## config.mk

```make
export PLATFORM = asap7
export DESIGN_NAME = c432_key_ctrl
export DESIGN_NICKNAME = d
export VERILOG_FILES = /design/src/rtl/c432_key_ctrl.sv
export SDC_FILE = /design/constraint.sdc
export NUM_CORES = 1
export LEC_CHECK = 0
export ABC_AREA = 1
export BUFFER_PORTS_ARGS = -buffer_cell BUFx2_ASAP7_75t_R
export CAP_MARGIN = 10
export CORE_ASPECT_RATIO = 1.2
export CORE_MARGIN = 1
export CORE_UTILIZATION = 59
export CORNER = TC
export DETAILED_ROUTE_END_ITERATION = 10
export PLACE_DENSITY = 0.87
export SLEW_MARGIN = 20
export SYNTH_ARGS = -nofsm -noshare
export SYNTH_HDL_FRONTEND = slang
export SYNTH_SLANG_ARGS = --single-unit
export TNS_END_PERCENT = 100
```

## constraint.sdc

```tcl
# times in ps, capacitances in fF
create_clock -name clk -period 670 [get_ports clk]
set_input_delay 33.5 -clock clk [delete_from_list [all_inputs] [get_ports clk]]
set_output_delay 33.5 -clock clk [all_outputs]
set_load 3 [all_outputs]
```

## src/rtl/c432_key_ctrl.sv

```systemverilog
// Key-load and oracle-query sequencer for a key-locked c432 core.
// Loads the key MSB chunk first, then serialises queries through a settle window.
module c432_key_ctrl #(
  parameter int KEY_W      = 64,
  parameter int CHUNK_W    = 8,
  parameter int SETTLE_CYC = 4
) (
  input  logic               clk,
  input  logic               rst,
  input  logic               load_start,
  input  logic               kd_valid,
  input  logic [CHUNK_W-1:0] kd_data,
  output logic               kd_ready,
  output logic [KEY_W-1:0]   key,
  output logic               key_valid,
  output logic               busy,
  input  logic               q_valid,
  input  logic [35:0]        q_in,
  output logic               q_ready,
  output logic [35:0]        core_in,
  input  logic [6:0]         core_out,
  output logic               r_valid,
  output logic [6:0]         r_out,
  input  logic               r_ready
);

  localparam logic [2:0] S_IDLE   = 3'd0;
  localparam logic [2:0] S_LOAD   = 3'd1;
  localparam logic [2:0] S_READY  = 3'd2;
  localparam logic [2:0] S_SETTLE = 3'd3;
  localparam logic [2:0] S_RESP   = 3'd4;

  localparam int NBEATS = KEY_W / CHUNK_W;
  localparam int BW     = $clog2(NBEATS) + 1;
  localparam logic [BW-1:0] BEAT_LAST   = BW'(NBEATS - 1);
  localparam logic [7:0]    SETTLE_INIT = 8'(SETTLE_CYC);

  logic [2:0]    state;
  logic [BW-1:0] beat;
  logic [7:0]    scnt;

  always_ff @(posedge clk or posedge rst) begin
    if (rst) begin
      state     <= S_IDLE;
      key       <= '0;
      key_valid <= 1'b0;
      core_in   <= '0;
      r_valid   <= 1'b0;
      r_out     <= '0;
      beat      <= '0;
      scnt      <= '0;
    end else if (load_start) begin
      // Abort from any state: the old key and any pending response are discarded.
      state     <= S_LOAD;
      key       <= '0;
      key_valid <= 1'b0;
      core_in   <= '0;
      r_valid   <= 1'b0;
      beat      <= '0;
      scnt      <= '0;
    end else begin
      case (state)
        S_IDLE: ;
        S_LOAD: begin
          if (kd_valid) begin
            key  <= {key[KEY_W-CHUNK_W-1:0], kd_data};
            beat <= beat + BW'(1);
            if (beat == BEAT_LAST) begin
              state     <= S_READY;
              key_valid <= 1'b1;
            end
          end
        end
        S_READY: begin
          if (q_valid) begin
            core_in <= q_in;
            scnt    <= SETTLE_INIT;
            state   <= S_SETTLE;
          end
        end
        S_SETTLE: begin
          scnt <= scnt - 8'd1;
          if (scnt == 8'd1) begin
            r_out   <= core_out;
            r_valid <= 1'b1;
            state   <= S_RESP;
          end
        end
        S_RESP: begin
          if (r_ready) begin
            r_valid <= 1'b0;
            state   <= S_READY;
          end
        end
        default: state <= S_IDLE;
      endcase
    end
  end

  always_comb begin
    kd_ready = (state == S_LOAD);
    q_ready  = (state == S_READY);
    busy     = (state == S_LOAD) || (state == S_SETTLE) || (state == S_RESP);
  end

endmodule

```

==> results of run 1 <==
-- critical path: cells and delay by family, from the launching register on --
kind	cells	cell delay, ps
DFF	1	86
AOI/OAI and AO/OA	2	114
and+or+nand+nor	3	59
buffers and inverters	2	108
-- stage by stage --
| stage | cell area (sq um) | setup WS [ps] | instances |
|---|---|---|---|
| after floorplan | 93.34 | 303.3 | 693 |
| after global placement | 105.0 | 303.2 | 933 |
| after detailed placement | 105.0 | 292.6 | 933 |
| after CTS | 115.8 | 286.1 | 1034 |
| after global routing | 115.8 | 270.0 | 1034 |
| final | 115.8 | 276.3 | 1034 |
-- per-layer routing --
metal	wire length (um)	GRT usage [%]	up-vias
M1	-	-	2357
M2	594	22.88	3358
M3	937	23.93	411
M4	151	2.779	112
M5	92	3.988	0
M6	0	0	0
M7	0	0	-
-- cell usage in the layout (no fill, tap or decap), types with 2 or more instances in the layout --
cell                        n
INVx1_ASAP7_75t_R         122
NAND2x1_ASAP7_75t_R        16
CKINVDCx5p33_ASAP7_75t_R    2
OA21x2_ASAP7_75t_R          4
INVx3_ASAP7_75t_R           6
BUFx2_ASAP7_75t_R         238
NOR2x2_ASAP7_75t_R         11
DFFASRHQNx1_ASAP7_75t_R   124
NAND2x2_ASAP7_75t_R         6
AO22x1_ASAP7_75t_R          4
AO22x2_ASAP7_75t_R         60
XOR2x2_ASAP7_75t_R          3
AO21x1_ASAP7_75t_R         43
BUFx3_ASAP7_75t_R           3
BUFx10_ASAP7_75t_R         17
INVx5_ASAP7_75t_R           2
NOR2x1_ASAP7_75t_R         62
NAND3x1_ASAP7_75t_R         2
AND2x4_ASAP7_75t_R          3
TIEHIx1_ASAP7_75t_R       124
CKINVDCx6p67_ASAP7_75t_R    2
INVx4_ASAP7_75t_R           5
AOI21x1_ASAP7_75t_R         6
AND2x2_ASAP7_75t_R         48
OAI21x1_ASAP7_75t_R         8
AND3x1_ASAP7_75t_R          2
NOR3x1_ASAP7_75t_R          2
OAI22x1_ASAP7_75t_R         3
-- sequential cells by signal, summed over array words and instances (netlist names) --
signal / flops
state: 3
scnt: 8
core_in: 36
r_valid: 1
r_out: 7
key_valid: 1
beat: 4
key: 64
-- cell families after synthesis --
| group | after synthesis |
|---|---|
| AND/OR/NAND/NOR | 154 |
| AO/OA/AOI/OAI | 131 |
| other | 1 |
| flip-flops | 124 |
| XOR/XNOR | 4 |
| buffers and inverters | 156 |
-- cell type report --
class / instances / area, sq um / area share [%]
Clock inverter: 13 / 2.143 / 1.850
Clock buffer: 19 / 3.645 / 3.147
Inverter: 127 / 5.730 / 4.947
Multi-Input combinational cell: 289 / 31.48 / 27.18
Timing Repair Buffer: 240 / 17.54 / 15.14
Tap cell: 98 / 2.858 / 2.467
Tie cell: 124 / 5.424 / 4.683
Sequential cell: 124 / 47.01 / 40.58
-- what timing repair did --
item	CTS	global route
setup buffers	0	0
hold buffers	69	0
hold endpoints to repair	114	0
-- path summary, 6_finish.rpt --
check / end / slack [ps] / start
min: core_in[31] / 2 / rst
min in group clk: key[1] / 5 / kd_data[1]
max in group asynchronous: key[36] / 472 / rst
max: core_in[28] / 276 / state[1]
min reg2reg: r_valid / 58 / r_valid
max reg2reg: core_in[28] / 276 / state[1]
-- power groups by stage --
stage	registers, mW	clock network, mW	logic, mW
3_5_place_dp	0.206	0	0.207
2_1_floorplan	0.203	0	0.184
3_3_place_gp	0.205	0	0.204
5_1_grt	0.204	0.234	0.226
6_report	0.203	0.225	0.216
4_1_cts	0.203	0.227	0.215
==> PnR_summary.wiki, run 1 <==
{| class="wikitable"
! Metric !! Value
|-
| Number of DRC markers in iteration 0 || 209
|-
| Clock tree from TritonCTS || built
|-
| Top area cells in the synthesized netlist || DFFASRHQNx1_ASAP7_75t_R, AO22x2_ASAP7_75t_R, NOR2x1_ASAP7_75t_R
|-
| Setup repair after global routing missed its margin || false
|-
| Buffer cell driving the clock tree root || BUFx4_ASAP7_75t_R
|-
| Wire length of the first global-routing pass || 2903 um
|-
| Cell area after synthesis || 87.96 sq um
|-
| Proportion of total power due to net switching || 39.25%
|-
| Worst slew pin tran || 241.9 ps
|-
| Overall die height || 15.38 um
|-
| Post-CTS clock slew at the launch and capture registers of the worst setup and hold paths || 16 ps
|-
| Internal cell power || 0.3909 mW
|-
| Post-synthesis cell count || 570
|-
| Number of different library cells in the post-synthesis netlist || 31
|-
| Top flip-flop cell by instance count after synthesis || DFFASRHQNx1_ASAP7_75t_R
|-
| Floorplan row count || 49
|-
| Avg Inst Size Synth || 0.1543 sq um
|-
| Total power after layout || 0.6436 mW
|-
| Final wirelength || 1776 um
|-
| Slew margin rel. || 24.41%
|-
| Clock sink count || 124
|-
| Flop and latch count out of synthesis || 124
|-
| Pwr per Cell Area || 5557 nW/um^2
|-
| Ys Warns || 1
|-
| Most area-hungry cell type in the Yosys netlist || DFFASRHQNx1_ASAP7_75t_R
|-
| Register-to-Register Path Depth || 7
|-
| First-pass iteration count of the detailed router || 3
|-
| Switching power || 0.2526 mW
|-
| Dominant combinational cell family by area after synthesis || compound AO/OA/AOI/OAI gates
|-
| Data arrival time of the worst path || 468 ps
|-
| XOR/XNOR share of the synthesized area || 0.7293%
|-
| Most frequent cell after synthesis || DFFASRHQNx1_ASAP7_75t_R
|-
| Fraction of layout instances using a drive strength above 1 || 44.23%
|-
| Later-pin clock latency in the skew report || 83 ps
|-
| Clock Skew || 5.421 ps
|-
| Synth top cells by count || DFFASRHQNx1_ASAP7_75t_R, INVx1_ASAP7_75t_R, NOR2x1_ASAP7_75t_R
|-
| Sum of negative setup slack || 0 ps
|-
| Share of synthesized area occupied by flip-flops and latches || 53.44%
|-
| Number of global-route vias before repair || 6,130
|-
| Maximum fanout along the worst path || 40
|-
| Post-route DRC violation count || 0
|-
| Antenna violation net count after detailed routing || 0
|-
| Area grow syn2layout || 31.68%
|-
| Post-layout utilization of the core || 79.08%
|-
| Max-slew violation total from the final report || 0
|-
| Worst hold-check path type || input pin to async pin
|-
| Largest net degree at the start of global routing || 67
|-
| Post-DR wirelength/cell || 1.718 um
|-
| Final Hold Fails || 0
|-
| Vias after detailed routing || 6,238
|-
| Number of instances resized during post-cts repair || 0
|-
| Stage delay of the slowest cell on the critical path || 88 ps
|-
| Largest buffer count on any clock path || 2
|-
| Core area || 146.5 sq um
|-
| Leakage power total || 82.79 nW
|-
| Count of input and output buffers || 168
|-
| Worst Setup End Kind || register
|-
| Number of fill cells in the layout || 639
|-
| Relative contribution of the clock network to total power || 35.0%
|-
| Fraction of the mapped netlist area in simple logic gates || 17.01%
|-
| Category of the critical setup timing path || register to register
|-
| Overflow left after global routing || 0
|-
| Post-DR vias/cell || 6.033
|-
| Final setup violation count || 0
|-
| Share of the synthesized area in compound gates (AO/OA/AOI/OAI) || 18.03%
|-
| Fraction of synthesis flops using an asynchronous set or reset pin || 100.0%
|-
| Standard cell with the maximum stage delay on the critical path || AO21x2_ASAP7_75t_R
|-
| Sequential power share || 31.5%
|-
| Boundary pin count || 169
|-
| CP cell instances || INVx4, NAND2x2, NOR2x2, AO21x2, BUFx3, NOR2x1, AO21x1
|-
| Maximum clock frequency || 2.540 GHz
|-
| Post-route fraction of the period consumed by the critical path || 58.75%
|-
| Area of the die || 202.1 sq um
|-
| Placed wire-length estimate after detailed placement || 1235 um
|-
| Deepest level of the CTS H-tree || 4
|-
| Logic gate share of total power || 33.5%
|-
| Width of the die || 13.15 um
|-
| Outcome || finished, final reports clean
|-
| Initial standard-cell utilization of the core || 60.06%
|-
| Placer congestion estimate || 0.5486
|-
| Clock buffer count from CTS || 17
|-
| Required time worst endpoint || 744 ps
|-
| Worst-case hold slack || 2.084 ps
|-
| Nets@finish || 980
|-
| ANT cells || 0
|-
| Number of maximum-capacitance constraint violations || 0
|-
| Area share of the largest cell type after synthesis || 53.44%
|-
| Critical path startpoint category || register
|-
| Global routing usage summed across all routing layers || 10.99%
|-
| Share of synthesized cell area in full adder, half adder and majority cells || 0%
|-
| Min Clock Period, post-route || 393.7 ps
|-
| Maximum ir drop on the vdd rail || 3.513 mV
|}
Power figures use the tool's default switching activity.
==> run 2: changes to the inputs <==
Settings changed: CORE_UTILIZATION 59 to 49, PLACE_DENSITY 0.87 to 0.78.
Clock period 670 ps to 340 ps, I/O delays scaled along.
==> run 2 against run 1 <==
  * Design area is 5.0% higher
  * Register-to-register slack worse by 240 ps
  * Sequential share of layout area decreased by 1.9 points
  * Largest power group unchanged
==> PnR_summary.wiki, run 2 (synthesis results as in run 1) <==
{| class="wikitable"
! Metric !! Value
|-
| Outcome || finished, final reports clean
|-
| Final Hold Fails || 0
|-
| Standard cell with the maximum stage delay on the critical path || DFFASRHQNx1_ASAP7_75t_R
|-
| Max-slew violation total from the final report || 0
|-
| Worst slew pin tran || 184.3 ps
|-
| Worst path top cell family by delay || flip-flops
|-
| Placed wire-length estimate after detailed placement || 1216 um
|-
| Number of fill cells in the layout || 848
|-
| Worst hold-check path type || input pin to register
|-
| Post-layout utilization of the core || 68.36%
|-
| Later-pin clock latency in the skew report || 85 ps
|-
| Min Clock Period, post-route || 307.4 ps
|-
| Overall die height || 16.68 um
|-
| Maximum ir drop on the vdd rail || 3.695 mV
|-
| Deepest level of the CTS H-tree || 4
|-
| Nets@finish || 1,054
|-
| Area of the die || 237.3 sq um
|-
| Initial standard-cell utilization of the core || 49.43%
|-
| Maximum clock frequency || 3.253 GHz
|-
| Clock sink count || 124
|-
| Post-route fraction of the period consumed by the critical path || 90.42%
|-
| Post-route DRC violation count || 0
|-
| Core area || 177.9 sq um
|-
| ANT cells || 0
|-
| Data arrival time of the worst path || 290 ps
|-
| Overflow left after global routing || 0
|-
| Number of global-route vias before repair || 6,293
|-
| Register with the highest flop count || key
|-
| Sum of negative setup slack || 0 ps
|-
| Antenna violation net count after detailed routing || 0
|-
| Clock Skew || 6.755 ps
|-
| Count of input and output buffers || 168
|-
| Clock tree from TritonCTS || built
|-
| Post-DR wirelength/cell || 1.624 um
|-
| Slew margin rel. || 42.42%
|-
| Pwr per Cell Area || 10,680 nW/um^2
|-
| Total power after layout || 1.299 mW
|-
| Vias after detailed routing || 6,495
|-
| Area grow syn2layout || 38.29%
|-
| Number of flip-flops in the largest register || 64
|-
| Fraction of layout instances using a drive strength above 1 || 48.32%
|-
| Stage delay of the slowest cell on the critical path || 71 ps
|-
| Global routing usage summed across all routing layers || 9.759%
|-
| Category of the critical setup timing path || register to primary output
|-
| CP cell instances || BUFx3, NAND2x1, NOR2x1, AO21x1, BUFx2
|-
| Pre-CTS setup slack || 53.55 ps
|-
| Highest-count cells in the layout ignoring fill and taps || BUFx2_ASAP7_75t_R, DFFASRHQNx1_ASAP7_75t_R, TIEHIx1_ASAP7_75t_R
|-
| Boundary pin count || 169
|-
| Post-CTS clock slew at the launch and capture registers of the worst setup and hold paths || 17 ps
|-
| Setup repair after global routing missed its margin || false
|-
| Largest net degree at the start of global routing || 54
|-
| Most common cell after layout, fill and taps aside || BUFx2_ASAP7_75t_R
|-
| Post-DR vias/cell || 5.809
|-
| Buffer cell driving the clock tree root || BUFx4_ASAP7_75t_R
|-
| Width of the die || 14.23 um
|-
| Maximum fanout along the worst path || 5
|-
| Critical path startpoint category || register
|-
| Biggest regs || key (64), core_in (36), scnt (8)
|-
| Largest buffer count on any clock path || 2
|-
| Final setup violation count || 0
|-
| Final wirelength || 1816 um
|-
| Floorplan row count || 54
|-
| Count of buffering cells on the critical path with inverters included || 2
|-
| First-pass iteration count of the detailed router || 4
|-
| Leakage power total || 90.15 nW
|-
| Min setup slack post-route || 32.57 ps
|-
| Clock buffer count from CTS || 17
|-
| Worst setup slack for register-to-register paths || 34 ps
|-
| Wire length of the first global-routing pass || 2978 um
|-
| Number of maximum-capacitance constraint violations || 0
|-
| Worst Setup End Kind || primary output
|-
| Number of DRC markers in iteration 0 || 198
|-
| Placer congestion estimate || 0.5689
|-
| Required time worst endpoint || 323 ps
|}
run 2: cell types whose count changed in the layout (fill, tap and decap cells not counted), sizes merged:
| cell | delta |
|---|---|
| CKINVDC | -2 |
| INV | +2 |
| BUF | +74 |
run 2: report_power, final:
group / internal [mW] / switching (mW)
combinational: 0.193 / 0.257
clock: 0.250 / 0.203
sequential: 0.354 / 0.0417
run 2: worst paths after layout:
path / from / to / cells after the start
worst max register to register: state[1] / key[2] / 8
worst min register to register: r_valid / r_valid / 1
min in group asynchronous: rst / key[41] / 5
max in group asynchronous: rst / core_in[22] / 6
worst min-delay path: kd_data[6] / key[6] / 5
worst max-delay path: state[0] / busy / 5
run 2: cell type report:
type                       count  area [sq um]  area share, %
sequential                   124         47.01          38.64
multi-input combinational    289         31.48          25.88
timing repair buffer         314         23.37          19.21
inverter                     127         5.730          4.711
tie                          124         5.424          4.459
clock buffer                  19         3.747          3.080
tap                          108         3.149          2.589
clock inverter                13         1.735          1.426
run 2: timing repair:
action,CTS,global route
hold buffers,128,5
setup buffers,0,0
gates resized for setup,0,0
hold endpoints to repair,114,6
run 2: routing by layer:
| metal | track usage [%] | wire length (um) |
|---|---|---|
| M3 | 19.54 | 904 |
| M6 | 0 | 0 |
| M4 | 3.853 | 211 |
| M7 | 0 | 0 |
| M2 | 21.57 | 627 |
| M5 | 3.195 | 72 |
run 2: per-stage QoR:
step | instance area [sq um] | cells | hold slack (ps)
after detailed placement | 106.5 | 953 | 42.50
after global routing | 121.6 | 1118 | 1.149
after CTS | 121.3 | 1113 | 1.894
after floorplan | 93.36 | 693 | 25.39
final | 121.6 | 1118 | 3.900
after global placement | 106.5 | 953 | 42.23
run 2: worst register-to-register path, stage by stage, from the launching register on:
cell                     delay [ps]
DFFASRHQNx1_ASAP7_75t_R          85
INVx4_ASAP7_75t_R                27
NOR2x2_ASAP7_75t_R               22
NAND2x2_ASAP7_75t_R              24
NAND2x2_ASAP7_75t_R              15
INVx3_ASAP7_75t_R                25
BUFx3_ASAP7_75t_R                41
AO22x2_ASAP7_75t_R               32
BUFx2_ASAP7_75t_R                17
==> run 3: changes to the inputs <==
Settings changed: SETUP_SLACK_MARGIN from default to 50.0.
==> run 3 against run 2 <==
  * Sequential power about the same
  * Die area unchanged
  * First-iteration DRC count decreased by 9.1%
  * Global-route usage increased by 0.086 points
  * Routed wire length increased by 0.94%
  * Largest cell class unchanged
  * Total power increased by 1.2%
  * Largest power group is now combinational cells
  * Design area increased by 0.84%
==> PnR_summary.wiki, run 3 (synthesis results as in run 1) <==
{| class="wikitable"
! Metric !! Value
|-
| Global routing usage summed across all routing layers || 9.845%
|-
| Biggest regs || key (64), core_in (36), scnt (8)
|-
| Final setup violation count || 0
|-
| Largest net degree at the start of global routing || 54
|-
| Register area || 47.01 sq um
|-
| Area grow syn2layout || 39.45%
|-
| Standard cell with the maximum stage delay on the critical path || DFFASRHQNx1_ASAP7_75t_R
|-
| Later-pin clock latency in the skew report || 84 ps
|-
| Number of maximum-capacitance constraint violations || 0
|-
| Post-DR vias/cell || 5.786
|-
| Final Hold Fails || 0
|-
| Clock Skew || 5.834 ps
|-
| Boundary pin count || 169
|-
| Critical path startpoint category || register
|-
| Width of the die || 14.23 um
|-
| Highest-count cells in the layout ignoring fill and taps || BUFx2_ASAP7_75t_R, DFFASRHQNx1_ASAP7_75t_R, TIEHIx1_ASAP7_75t_R
|-
| Outcome || finished, final reports clean
|-
| Maximum fanout along the worst path || 49
|-
| Initial standard-cell utilization of the core || 49.43%
|-
| CP cell instances || BUFx3, NAND2x2, NOR2x2, AO21x2, BUFx12f, NOR2x1, AO21x1
|-
| Stage delay of the slowest cell on the critical path || 69 ps
|-
| Count of input and output buffers || 168
|-
| Max-slew violation total from the final report || 0
|-
| Overall die height || 16.68 um
|-
| Category of the critical setup timing path || register to register
|-
| Clock sink count || 124
|-
| Most common cell after layout, fill and taps aside || BUFx2_ASAP7_75t_R
|-
| Maximum clock frequency || 3.486 GHz
|-
| Min setup slack post-route || 53.14 ps
|-
| Reg-to-Reg Start || state[2]
|-
| Overflow left after global routing || 0
|-
| Worst hold-check path type || input pin to register
|-
| ANT cells || 0
|-
| Post-route DRC violation count || 0
|-
| Critical Path Source || state[2]
|-
| Antenna violation net count after detailed routing || 0
|-
| Post-CTS clock slew at the launch and capture registers of the worst setup and hold paths || 15 ps
|-
| Largest buffer count on any clock path || 2
|-
| Number of global-route vias before repair || 6,386
|-
| Number of flip-flops in the largest register || 64
|-
| Number of fill cells in the layout || 835
|-
| Wire length of the first global-routing pass || 3014 um
|-
| Nets@finish || 1,059
|-
| Clock tree from TritonCTS || built
|-
| Maximum ir drop on the vdd rail || 3.987 mV
|-
| Area of the die || 237.3 sq um
|-
| Register with the highest flop count || key
|-
| Sum of negative setup slack || 0 ps
|-
| Min Clock Period, post-route || 286.9 ps
|-
| Slew margin rel. || 42.52%
|-
| Final wirelength || 1833 um
|-
| Post-DR wirelength/cell || 1.632 um
|-
| Vias after detailed routing || 6,498
|-
| Min-delay src || load_start
|-
| Worst Setup End Kind || register
|-
| Post-route fraction of the period consumed by the critical path || 84.37%
|-
| Fraction of layout instances using a drive strength above 1 || 48.77%
|-
| Required time worst endpoint || 402 ps
|-
| Setup repair after global routing missed its margin || false
|-
| Floorplan row count || 54
|-
| Leakage power total || 91.20 nW
|-
| Buffer cell driving the clock tree root || BUFx4_ASAP7_75t_R
|-
| Placed wire-length estimate after detailed placement || 1216 um
|-
| Worst slew pin tran || 183.9 ps
|-
| Pre-CTS setup slack || 53.55 ps
|-
| Core area || 177.9 sq um
|-
| Placer congestion estimate || 0.5689
|-
| Number of DRC markers in iteration 0 || 180
|-
| Pwr per Cell Area || 10,720 nW/um^2
|-
| Area of the multi-input gates || 31.54 sq um
|-
| First-pass iteration count of the detailed router || 4
|-
| Clock buffer count from CTS || 17
|-
| Deepest level of the CTS H-tree || 4
|-
| Data arrival time of the worst path || 349 ps
|}
## run 3: stage by stage
stage	total power, mW	hold WS (ps)	std cells	util, %	area [sq um]
floorplan	0.7620	25.39	693	-	93.36
global placement	0.8206	42.23	953	59.83	106.5
detailed placement	0.8232	42.50	953	59.83	106.5
CTS	1.309	1.901	1114	68.28	121.5
global route	1.360	-0.5656	1123	68.94	122.7
finish	1.315	4.345	1123	68.94	122.7
## run 3: what timing repair did
action | CTS | global route
setup endpoints to repair | 1 | 78
setup buffers | 2 | 5
endpoints found under the hold margin | 114 | 5
resized for setup | 1 | 12
pin swaps | 0 | 2
hold buffers | 127 | 4
## run 3: report_power, final
group	internal, mW	switching (mW)	total [mW]
sequential	0.354	0.0386	0.392
combinational	0.205	0.265	0.469
clock	0.250	0.203	0.453
total	0.808	0.506	1.31
## run 3: cell type report
cell class / count / area share (%)
multi-input cells: 289 / 25.71
repair buffers: 319 / 19.81
clock inverters: 13 / 1.414
flip-flops and latches: 124 / 38.32
clock buffers: 19 / 3.055
inverters: 127 / 4.695
well taps: 108 / 2.567
tie cells: 124 / 4.422
## run 3: worst paths after layout
path                              endpoint  slack (ps)  depth (start not counted)
worst max-delay path            core_in[8]          53                          7
max in group asynchronous          beat[0]         188                          6
min in group asynchronous          key[41]          16                          5
worst min-delay path               r_valid           4                          5
worst min register to register     r_valid          59                          1
worst max register to register  core_in[8]          53                          7
## run 3: per-layer routing
layer / global-route usage, % / share of wire, % / vias to the layer above / wire (um)
M4: 3.818 / 12 / 95 / 213
M1: - / - / 2515 / -
M5: 3.229 / 3.9 / 0 / 72
M7: 0 / 0 / - / 0
M3: 19.72 / 50 / 401 / 912
M2: 21.80 / 35 / 3487 / 634
M6: 0 / 0 / 0 / 0
## run 3: critical path, delay by kind of cell, from the launching register on
family	cells	cell delay, ps
compound gates	2	59
buf+inv	2	67
flops	1	69
simple gates	3	56
